--- src/rtl/lstm_pkg.sv ---
// Shared Q6.11 number format and sequencer state encoding for the LSTM datapath.
package lstm_pkg;

  localparam int Q_WIDTH = 18;
  localparam int Q_FRAC  = 11;

  typedef logic signed [Q_WIDTH-1:0] q6_11_t;

  typedef enum logic [1:0] {IDLE, WAIT, CAP, OUT} seq_state_e;

endpackage

--- src/rtl/lstm_seq_sequencer.sv ---
// Feeds x_t/h_prev/c_prev to one LSTM cell and captures h_t/c_t back; m_valid from accept+CELL_LAT+2, one step in flight.
// s_ready stays low until m_h is taken; s_last clears state. LSTM_SEQ_INIT_STATE_EN adds init_h/init_c state seeds.
module lstm_seq_sequencer
  import lstm_pkg::*;
#(
  parameter int WIDTH    = Q_WIDTH,
  parameter int FRAC     = Q_FRAC,
  parameter int CELL_LAT = 1,
  parameter int STEP_W   = 8
) (
  input  logic              clk,
  input  logic              rst_n,
  input  logic              s_valid,
  output logic              s_ready,
  input  logic [WIDTH-1:0]  s_x,
  input  logic              s_last,
  output logic [WIDTH-1:0]  cell_x,
  output logic [WIDTH-1:0]  cell_h_prev,
  output logic [WIDTH-1:0]  cell_c_prev,
  input  logic [WIDTH-1:0]  cell_h_t,
  input  logic [WIDTH-1:0]  cell_c_t,
`ifdef LSTM_SEQ_INIT_STATE_EN
  input  logic [WIDTH-1:0]  init_h,
  input  logic [WIDTH-1:0]  init_c,
`endif
  output logic              m_valid,
  input  logic              m_ready,
  output logic [WIDTH-1:0]  m_h,
  output logic              m_last,
  output logic [STEP_W-1:0] m_step
);

  localparam int CNT_W = (CELL_LAT > 1) ? $clog2(CELL_LAT) : 1;

  if (CELL_LAT < 1 || FRAC >= WIDTH) begin : g_param_check
    $error("lstm_seq_sequencer: CELL_LAT must be >= 1 and FRAC < WIDTH");
  end

  seq_state_e        state, state_nxt;
  logic              accept, leave, init_load;
  logic [CNT_W-1:0]  wait_cnt;
  logic              last_q;
  logic [WIDTH-1:0]  h_st, c_st, h_init, c_init;
  logic [STEP_W-1:0] step_cnt;

`ifdef LSTM_SEQ_INIT_STATE_EN
  assign h_init = init_h;
  assign c_init = init_c;
  // s_ready is low in IDLE only on the first cycle after reset release.
  assign init_load = (state == IDLE) && !s_ready;
`else
  assign h_init    = '0;
  assign c_init    = '0;
  assign init_load = 1'b0;
`endif

  assign cell_h_prev = h_st;
  assign cell_c_prev = c_st;

  always_comb begin
    state_nxt = state;
    accept    = 1'b0;
    leave     = 1'b0;
    case (state)
      IDLE: if (s_valid && s_ready) begin
        accept    = 1'b1;
        state_nxt = WAIT;
      end
      WAIT: if (wait_cnt == '0) state_nxt = CAP;
      CAP:  state_nxt = OUT;
      OUT:  if (m_ready) begin
        leave     = 1'b1;
        state_nxt = IDLE;
      end
      default: state_nxt = IDLE;
    endcase
  end

  always_ff @(posedge clk or negedge rst_n) begin
    if (!rst_n) begin
      state   <= IDLE;
      s_ready <= 1'b0;
    end else begin
      state   <= state_nxt;
      s_ready <= (state_nxt == IDLE);
    end
  end

  always_ff @(posedge clk or negedge rst_n) begin
    if (!rst_n) begin
      cell_x   <= '0;
      last_q   <= 1'b0;
      wait_cnt <= '0;
      h_st     <= '0;
      c_st     <= '0;
      step_cnt <= '0;
      m_valid  <= 1'b0;
      m_h      <= '0;
      m_last   <= 1'b0;
      m_step   <= '0;
    end else begin
      if (accept) begin
        cell_x   <= s_x;
        last_q   <= s_last;
        wait_cnt <= CNT_W'(CELL_LAT - 1);
      end
      if (state == WAIT && wait_cnt != '0) wait_cnt <= wait_cnt - 1'b1;
      if (state == CAP) begin
        h_st    <= cell_h_t;
        c_st    <= cell_c_t;
        m_h     <= cell_h_t;
        m_last  <= last_q;
        m_step  <= step_cnt;
        m_valid <= 1'b1;
      end
      if (leave) begin
        m_valid <= 1'b0;
        if (last_q) begin
          h_st     <= h_init;
          c_st     <= c_init;
          step_cnt <= '0;
        end else begin
          step_cnt <= step_cnt + 1'b1;
        end
      end
      if (init_load) begin
        h_st <= h_init;
        c_st <= c_init;
      end
    end
  end

endmodule
--- config.mk ---
export PLATFORM = ihp-sg13g2
export DESIGN_NAME = lstm_seq_sequencer
export DESIGN_NICKNAME = d
export VERILOG_FILES = /design/src/rtl/lstm_pkg.sv /design/src/rtl/lstm_seq_sequencer.sv
export SDC_FILE = /design/constraint.sdc
export NUM_CORES = 1
export LEC_CHECK = 0
export BUFFER_PORTS_ARGS = -buffer_cell sg13g2_buf_2
export CAP_MARGIN = 20
export CELL_PAD_IN_SITES_DETAIL_PLACEMENT = 0
export CELL_PAD_IN_SITES_GLOBAL_PLACEMENT = 2
export CORE_AREA = 20 20 168 171
export DETAILED_ROUTE_END_ITERATION = 16
export DIE_AREA = 0 0 188 191
export GPL_ROUTABILITY_DRIVEN = 0
export PLACE_DENSITY = 0.88
export SLEW_MARGIN = 20
export SYNTH_ARGS = -nofsm -noshare
export SYNTH_HDL_FRONTEND = slang
export SYNTH_SLANG_ARGS = --single-unit
--- constraint.sdc ---
create_clock -name clk -period 3.2 [get_ports clk]
set_clock_uncertainty 0.1 [all_clocks]
set_input_delay 0.32 -clock clk [delete_from_list [all_inputs] [get_ports clk]]
set_output_delay 0.32 -clock clk [all_outputs]
set_load 0.1 [all_outputs]
==> run metrics, run 1 <==
outcome=finished, violations left; violated checks=fanout limit; Post-CTS Resized=0; footprint of the multi-input gates=a little under 2000 sq um; tap cells=0; antenna-violating nets left=0; class of the worst hold path=in -> reg; Clk pin slew, worst setup/hold paths=about 0.030 ns; f_max=620 MHz; Initial DRC Count=115; gr ovfl total=0; PD cells=701 nW/um^2; flop2flop setup slack=1.59 ns; Setup WS post-layout=~1.6 ns; # nets final=582; Synth warnings=1; WP data required=between 3 and 4 ns; dominant cell type by area after synthesis=dfrbpq_1; post-CTS setup buffers=0; number of global-route vias before repair=3180; Setup WS pre-CTS=1.44 ns; CTS tree=built; CP max FO=8; Synth area leaders=dfrbpq_1, nand2_1, mux2_1; Seq/Total Area, Yosys=0.667; synthesized instance count=342; Worst VDD drop=7.68 mV; RSZ-0062 raised after global routing=no; synth unique cells=24; global-route wire length before repair=roughly 22000 um; # rows=39; TritonCTS Sinks=94; Setup crit start kind=flip-flop; All-Layer GR Usage=0.0556; CTS Buf Count=17; die area=35900 sq um; Die Span Y=between 150 and 200 um; Die Wd=between 150 and 200 um; Via density=5.38; Detail Placement HPWL=11700 um; fin crit period=between 1.5 and 2 ns; Initial Util=0.317; FF+latch count, synth=94; leakage dissipation=roughly 860 nW; share of layout cells above drive strength 1=0.310; CP Capture Type=flip-flop; wire length per cell=around 27 um; Worst EP arrival=1.67 ns; Clock Tree Buf Depth=2; Crit Path Category=reg -> reg; dominant synthesized flop cell=dfrbpq_1; Slew HR=0.874; H-tree depth=4; largest net degree at the start of global routing=17; insertion delay to the later sink of the worst-skew pair=0.30 ns; area taken by flip-flops and latches=4600 sq um; commonest non-fill, non-tap cell in the layout=buf_2; total length of routed wires=14400 um; Setup TNS Final=0 ns; max-fanout violation count=1; io pins=142; DRT Pass-1 Iters=4; Max Transition Viols Final=0; PortBufs=141; root buffer cell=buf_8; syn nets=between 400 and 500; Diodes inserted=0; Synth Cell Area=slightly below 7000 sq um; Post-CTS Hold Buffers=0; final hold vios=0; max-cap violation count=0; Setup Viol. Count Final=0; area share of the largest cell type after synthesis=0.667; remaining routing DRC violations=0; Worst-Margin Slew=about 0.32 ns; Syn Area/Cell=~20 sq um; most frequent cells in the layout=buf_2, dfrbpq_1, nand2_1; P&R area growth vs syn=31.0%; final period utilization=0.504; initial antenna violation count=0; Fill cells=1341; via count=~2800; total core area=approximately 22000 sq um
[metal layers]
| metal | track usage | wire (um) | up-vias |
|---|---|---|---|
| Metal1 | - | - | 1570 |
| Metal2 | 0.139 | 7800 | 1238 |
| Metal3 | 0.0894 | 6560 | 6 |
| Metal4 | 0 | 13 | 0 |
| Metal5 | 0 | 0 | - |
[power by group]
| part | internal (mW) | switching (mW) |
|---|---|---|
| clock network | 0.749 | 0.347 |
| logic | 0.584 | 2.13 |
| registers | 2.33 | 0.197 |
| total | 3.66 | 2.67 |
[metrics by stage]
| stage | hold slack, ns | power, mW | std cells | cell area, sq um | util |
|---|---|---|---|---|---|
| floorplan | 0.184 | 4.70 | 342 | 6900 | - |
| global placement | 0.176 | 5.26 | 504 | 8280 | 0.380 |
| detailed placement | 0.176 | 5.29 | 504 | 8280 | 0.380 |
| CTS | 0.0765 | 6.41 | 523 | 9040 | 0.415 |
| global route | 0.0462 | 6.61 | 523 | 9040 | 0.415 |
| finish | 0.0965 | 6.33 | 523 | 9040 | 0.415 |
[Yosys cell counts (2+ instances only)]
master,n
dfrbpq_1,94
nand2_1,85
a21oi_1,42
o21ai_1,28
mux2_1,25
inv_1,23
buf_2,13
nor3_1,5
nand3_1,4
a21o_1,3
buf_1,3
and2_1,2
buf_4,2
nand2b_1,2
nor2_1,2
[kinds of logic after synthesis]
| logic type | after synthesis | share of synthesized area |
|---|---|---|
| buffers and inverters | 42 | 0.0460 |
| flip-flops | 94 | 0.667 |
| multiplexers | 26 | 0.0686 |
| AO/OA/AOI/OAI | 73 | 0.0975 |
| AND/OR/NAND/NOR | 107 | 0.121 |
[flip-flops by register name, summed over array words and instances, names as in the netlist]
name / flops
cell_c_prev: 18
cell_h_prev: 18
cell_x: 18
last_q: 1
m_h: 18
m_last: 1
m_step: 8
m_valid: 1
s_ready: 1
state: 2
step_cnt: 8
[path summary, 6_finish.rpt]
kind / from / end / cells past startpoint
hold reg to reg: m_last$_DFFE_PN0P_ / m_last$_DFFE_PN0P_ / 2
max in group asynchronous: rst_n / cell_c_prev[6]$_DFF_PN0_ / 4
setup reg to reg: state[1]$_DFF_PN0_ / cell_h_prev[5]$_DFF_PN0_ / 7
setup / recovery: state[1]$_DFF_PN0_ / cell_h_prev[5]$_DFF_PN0_ / 7
min in group asynchronous: rst_n / cell_x[10]$_DFFE_PN0P_ / 1
hold / removal: cell_c_t[7] / cell_c_prev[7]$_DFF_PN0_ / 3
[worst max-delay path: stages, from the launching register on]
cell	delay [ns]
dfrbpq_1	0.21
nor2b_1	0.25
buf_1	0.19
buf_1	0.16
buf_1	0.18
buf_1	0.19
nand2_1	0.11
a21oi_1	0.08
[area by class of cell]
cell class                      count  area share
Clock buffer                       17      0.0829
Clock inverter                      2     0.00120
Inverter                           23      0.0138
Multi-Input combinational cell    206       0.219
Sequential cell                    94       0.509
Timing Repair Buffer              181       0.174
No activity file was read; power rests on OpenSTA's default activity.
==> run 2, diff against run 1 <==
--- a/config.mk
+++ b/config.mk
@@ -9,11 +9,11 @@
 export CAP_MARGIN = 20
 export CELL_PAD_IN_SITES_DETAIL_PLACEMENT = 0
 export CELL_PAD_IN_SITES_GLOBAL_PLACEMENT = 2
-export CORE_AREA = 20 20 168 171
+export CORE_AREA = 20 20 173 176
 export DETAILED_ROUTE_END_ITERATION = 16
-export DIE_AREA = 0 0 188 191
+export DIE_AREA = 0 0 193 196
 export GPL_ROUTABILITY_DRIVEN = 0
-export PLACE_DENSITY = 0.88
+export PLACE_DENSITY = 0.86
 export SLEW_MARGIN = 20
 export SYNTH_ARGS = -nofsm -noshare
 export SYNTH_HDL_FRONTEND = slang
==> constraint.sdc (replaced) <==
create_clock -name clk -period 1.34 [get_ports clk]
set_clock_uncertainty 0.1 [all_clocks]
set_input_delay 0.134 -clock clk [delete_from_list [all_inputs] [get_ports clk]]
set_output_delay 0.134 -clock clk [all_outputs]
set_load 0.1 [all_outputs]
==> run 2 against run 1 <==
Compared with the run above: the flow still finishes with violations (fanout limit); highest routed layer unchanged; design area up 12%; wire length is 10% higher; sequential cell count stayed put.
==> run metrics, run 2 (synthesized netlist as in run 1, its figures left out) <==
Pint=8.95 mW (+140%); tap cells=0 (unchanged); CTS tree=built; root buffer cell=buf_8; global-route wire length before repair=24100 um (+7.4%); PortBufs=141 (unchanged); Clock Tree Buf Depth=2 (unchanged); Critical Path Max Stage Delay=0.36 ns (+0.11 ns); NetSw=6.46 mW (+140%); Worst EP arrival=1.26 ns (-0.41 ns); insertion delay to the later sink of the worst-skew pair=0.31 ns (about the same); io pins=142 (unchanged); TritonCTS Sinks=94 (unchanged); largest net degree at the start of global routing=17 (unchanged); wire length per cell=26.7 um (-2.8%); antenna-violating nets left=0 (unchanged); Die Span Y=196 um (+2.6%); gr ovfl total=0 (unchanged); P&R area growth vs syn=47.0%; CP max-delay cell=dlygate4sd3_1; worst path cell trace=dlygate4sd3_1, buf_2, nand3_1, buf_4, buf_1, buf_1, buf_1, nor3_1, a21o_1; Setup TNS Final=0 ns (unchanged); number of global-route vias before repair=3427 (+7.8%); via count=3118 (+11%); Die Wd=193 um (+2.7%); total core area=23100 sq um (+5.9%); Max Transition Viols Final=0 (unchanged); cell repeated most along the worst path=buf_1; remaining routing DRC violations=0 (unchanged); Clk pin slew, worst setup/hold paths=0.03 ns (about the same); Initial Util=0.299 (-0.0176); DRT Pass-1 Iters=4 (unchanged); initial antenna violation count=0 (unchanged); Crit Path Category=in -> reg; share of layout cells above drive strength 1=0.296 (-0.0135); All-Layer GR Usage=0.0573 (+0.00168); outcome=finished, violations left; Worst VDD drop=16.3 mV (+110%); class of the worst hold path=in -> reg; commonest non-fill, non-tap cell in the layout=buf_2; Comb power frac=0.439 (+0.011); final period utilization=0.872; Diodes inserted=0 (unchanged); CP Capture Type=flip-flop; max-fanout violation count=1 (unchanged); Via density=5.25 (-2.4%); switching share of power=0.419 (-0.00211); total length of routed wires=15900 um (+10%); sequential share of power=0.392 (-0.007); RSZ-0062 raised after global routing=no; Slew HR=0.891 (+0.0172); die area=37800 sq um (+5.3%); violated checks=fanout limit; max-cap violation count=0 (unchanged); CP max FO=8 (unchanged); Setup Viol. Count Final=0 (unchanged); CTS Buf Count=17 (unchanged); WP data required=1.43 ns (-1.83 ns); leakage dissipation=890 nW (+3.6%); H-tree depth=4 (unchanged); final hold vios=0 (unchanged); Clock power frac=0.169 (-0.004); most frequent cells in the layout=buf_2, dfrbpq_1, nand2_1; fin crit period=1.17 ns; Detail Placement HPWL=12300 um (+5.5%); # rows=40 (+2.6%); Worst-Margin Slew=0.272 ns (-0.0431 ns); Initial DRC Count=83 (-28%); Setup crit start kind=input pin; Hold Slack=0.0660 ns (-0.0305 ns); # nets final=653 (+12%); PD cells=1520 nW/um^2 (+120%); f_max=855 MHz
## run 2: metal layers
layer	part of all wire	routed length, um	GRT usage	up-vias
Metal1	-	-	-	1710
Metal2	0.54	8570	0.144	1372
Metal3	0.45	7090	0.0902	36
Metal4	0.014	218	0	0
Metal5	0	0	0	-
## run 2: worst max-delay path: cells and delay by family
kind	cells	cell delay [ns]
buffers and inverters	6	0.85
AND/OR/NAND/NOR	2	0.16
AO/OA/AOI/OAI	1	0.09
## run 2: final timing paths
path	cells past startpoint	slack, ns	start	end
worst max-delay path	9	0.17	m_ready	step_cnt[0]$_DFFE_PN0P_
worst min-delay path	4	0.07	s_valid	state[0]$_DFF_PN0_
worst max register to register	5	0.21	state[1]$_DFF_PN0_	cell_c_prev[8]$_DFF_PN0_
worst min register to register	2	0.18	m_step[6]$_DFFE_PN0P_	m_step[6]$_DFFE_PN0P_
max in group asynchronous	4	0.35	rst_n	cell_x[16]$_DFFE_PN0P_
min in group asynchronous	2	0.34	rst_n	step_cnt[4]$_DFFE_PN0P_
## run 2: layout make-up
type | instances | area [sq um]
multi-input combinational | 206 | 1980
sequential | 94 | 4600
fill | 1373 | 12900
clock inverter | 2 | 10.9
timing repair buffer | 252 | 2680
inverter | 23 | 125
clock buffer | 17 | 749
## run 2: timing repair
| item | CTS | global route |
|---|---|---|
| setup buffers | 0 | 5 |
| resized for setup | 0 | 1 |
| endpoints found under the hold margin | 75 | 0 |
| hold buffers | 57 | 0 |
| setup endpoints to repair | 0 | 28 |
## run 2: power groups by stage
| stage | clock (mW) | sequential [mW] | combinational (mW) |
|---|---|---|---|
| global route | 2.77 | 6.16 | 7.14 |
| CTS | 2.67 | 6.07 | 6.80 |
| detailed placement | 0 | 6.08 | 6.71 |
| floorplan | 0 | 9.78 | 1.44 |
| global placement | 0 | 6.06 | 6.64 |
| finish | 2.60 | 6.05 | 6.76 |
## run 2: stage by stage
step | worst slack, ns | std cells | utilization | power, mW | cell area, sq um
floorplan | 0.139 | 342 | - | 11.2 | 6900
global placement | 0.178 | 513 | 0.364 | 12.7 | 8410
detailed placement | 0.128 | 513 | 0.364 | 12.8 | 8410
CTS | 0.0728 | 589 | 0.438 | 15.5 | 10100
global route | 0.0519 | 594 | 0.440 | 16.1 | 10100
finish | 0.171 | 594 | 0.440 | 15.4 | 10100
==> run 3, diff against run 2 <==
--- a/config.mk
+++ b/config.mk
@@ -9,11 +9,12 @@
 export CAP_MARGIN = 20
 export CELL_PAD_IN_SITES_DETAIL_PLACEMENT = 0
 export CELL_PAD_IN_SITES_GLOBAL_PLACEMENT = 2
-export CORE_AREA = 20 20 173 176
+export CORE_AREA = 20 20 171 174
+export CTS_BUF_LIST = sg13g2_buf_4 sg13g2_buf_8
 export DETAILED_ROUTE_END_ITERATION = 16
-export DIE_AREA = 0 0 193 196
+export DIE_AREA = 0 0 191 194
 export GPL_ROUTABILITY_DRIVEN = 0
-export PLACE_DENSITY = 0.86
+export PLACE_DENSITY = 0.88
 export SLEW_MARGIN = 20
 export SYNTH_ARGS = -nofsm -noshare
 export SYNTH_HDL_FRONTEND = slang
==> run 3 against run 2 <==
Compared with the run above: wire length down 0.42%; global-route usage up 0.14 points; first-iteration DRC count up 47%; highest routed layer unchanged; non-clock buffer count down 3; clock power down 38%; sequential share of layout area up 1.9 points; the flow still finishes with violations (fanout limit); hold slack worse by 0.016 ns; fmax up 2.5%.
==> run metrics, run 3 (synthesized netlist as in run 1, its figures left out) <==
io pins=142 (unchanged); Max Transition Viols Final=0 (unchanged); CP Capture Type=flip-flop; Worst VDD drop=17.7 mV (+8.3%); worst r2r src=state[1]$_DFF_PN0_; root buffer cell=buf_8; share of layout cells above drive strength 1=0.289 (-0.00696); fin crit period=1.14 ns (-0.0281 ns); Initial DRC Count=122 (+47%); CP max FO=8 (unchanged); TritonCTS Sinks=94 (unchanged); Worst EP arrival=1.15 ns (-0.11 ns); class of the worst hold path=in -> reg; DRT Pass-1 Iters=4 (unchanged); Setup WS pre-CTS=0.166 ns (+0.0380 ns); Setup Viol. Count Final=0 (unchanged); Die Span Y=194 um (-1.0%); # nets final=650 (-0.46%); flop2flop setup slack=0.20 ns (about the same); tap cells=0 (unchanged); Clock Tree Buf Depth=2 (unchanged); Clk pin slew, worst setup/hold paths=0.03 ns (about the same); # rows=40 (unchanged); die area=37100 sq um (-2.0%); CTS Buf Count=17 (unchanged); max-cap violation count=0 (unchanged); worst r2r path cells=5 (unchanged); largest net degree at the start of global routing=17 (unchanged); f_max=876 MHz (+2.5%); PD cells=1470 nW/um^2 (-2.9%); antenna-violating nets left=0 (unchanged); wire length per cell=26.7 um (about the same); Setup WS post-layout=0.199 ns (+0.0281 ns); most frequent cells in the layout=buf_2, dfrbpq_1, nand2_1; Die Wd=191 um (-1.0%); Setup crit start kind=flip-flop; via count=3177 (+1.9%); Detail Placement HPWL=12300 um (-0.65%); number of global-route vias before repair=3497 (+2.0%); Via density=5.38 (+2.4%); CTS tree=built; CP endpoint=cell_h_prev[7]$_DFF_PN0_; global-route wire length before repair=24200 um (+0.21%); Setup TNS Final=0 ns (unchanged); total core area=22800 sq um (-1.3%); PortBufs=141 (unchanged); max-fanout violation count=1 (unchanged); RSZ-0062 raised after global routing=no; violated checks=fanout limit; Worst R2R End=cell_h_prev[7]$_DFF_PN0_; initial antenna violation count=0 (unchanged); final period utilization=0.852 (-0.0209); insertion delay to the later sink of the worst-skew pair=0.23 ns (-0.08 ns); Diodes inserted=0 (unchanged); remaining routing DRC violations=0 (unchanged); Crit Path Category=reg -> reg; final hold vios=0 (unchanged); commonest non-fill, non-tap cell in the layout=buf_2; WP data required=1.35 ns (-0.08 ns); H-tree depth=4 (unchanged); Hold Crit Depth=4 (unchanged); leakage dissipation=885 nW (-0.47%); Worst-Margin Slew=0.240 ns (-0.0318 ns); Slew HR=0.904 (+0.0127); Initial Util=0.303 (+0.00381); P&R area growth vs syn=41.2%; total length of routed wires=15800 um (-0.42%); outcome=finished, violations left; gr ovfl total=0 (unchanged); All-Layer GR Usage=0.0586 (+0.00136); critical path launch point=state[1]$_DFF_PN0_; final core area utilization=0.428 (-0.0121)
-- run 3: changes by cell type in the layout (fill, tap and decap cells not counted), sizes merged --
cell | before | now
dlygate4sd3 | 57 | 55
buf | 212 | 211
-- run 3: worst max-delay path, cell delays in order (launching register included) --
cell and delay [ns]:
dfrbpq_1 0.22, nand3_1 0.19, nor2_2 0.12, buf_2 0.16, buf_1 0.18, a21oi_1 0.05
-- run 3: stage by stage --
| step | hold WS, ns | cells | instance area, sq um | power, mW |
|---|---|---|---|---|
| final | 0.0499 | 591 | 9750 | 14.4 |
| after CTS | 0.0338 | 591 | 9750 | 14.5 |
| after floorplan | 0.131 | 342 | 6900 | 11.2 |
| after detailed placement | 0.176 | 517 | 8440 | 12.8 |
| after global placement | 0.173 | 517 | 8440 | 12.7 |
| after global routing | 0.0273 | 591 | 9750 | 15.0 |
-- run 3: layer usage --
metal | global-route usage | wire (um) | vias to the layer above | part of all wire
Metal1 | - | - | 1702 | -
Metal2 | 0.149 | 8720 | 1453 | 0.55
Metal3 | 0.0918 | 6970 | 22 | 0.44
Metal4 | 0.000993 | 115 | 0 | 0.0073
Metal5 | 0 | 0 | - | 0
-- run 3: worst min path at each step --
stage	startpoint	end	slack (ns)
finish	m_ready	state[0]$_DFF_PN0_	0.05
global route	m_ready	state[0]$_DFF_PN0_	0.03
CTS	m_ready	state[0]$_DFF_PN0_	0.03
detailed placement	m_step[0]$_DFFE_PN0P_	m_step[0]$_DFFE_PN0P_	0.18
global placement	m_step[6]$_DFFE_PN0P_	m_step[6]$_DFFE_PN0P_	0.17
floorplan	rst_n	cell_c_prev[0]$_DFF_PN0_	0.13
-- run 3: area by class of cell --
cell class                      count  area (sq um)
Clock buffer                       17           401
Clock inverter                      2          10.9
Fill cell                        1375         13000
Inverter                           23           125
Multi-Input combinational cell    206          1980
Sequential cell                    94          4600
Timing Repair Buffer              249          2620
-- run 3: power by group --
group	internal (mW)	switching [mW]
Combinational	1.57	5.18
Clock	0.928	0.676
Sequential	5.56	0.456
Total	8.06	6.32
-- run 3: timing repair --
action / CTS / global route
resized for setup: 0 / 0
setup buffers: 0 / 0
hold buffers: 55 / 0
hold endpoints to repair: 71 / 0
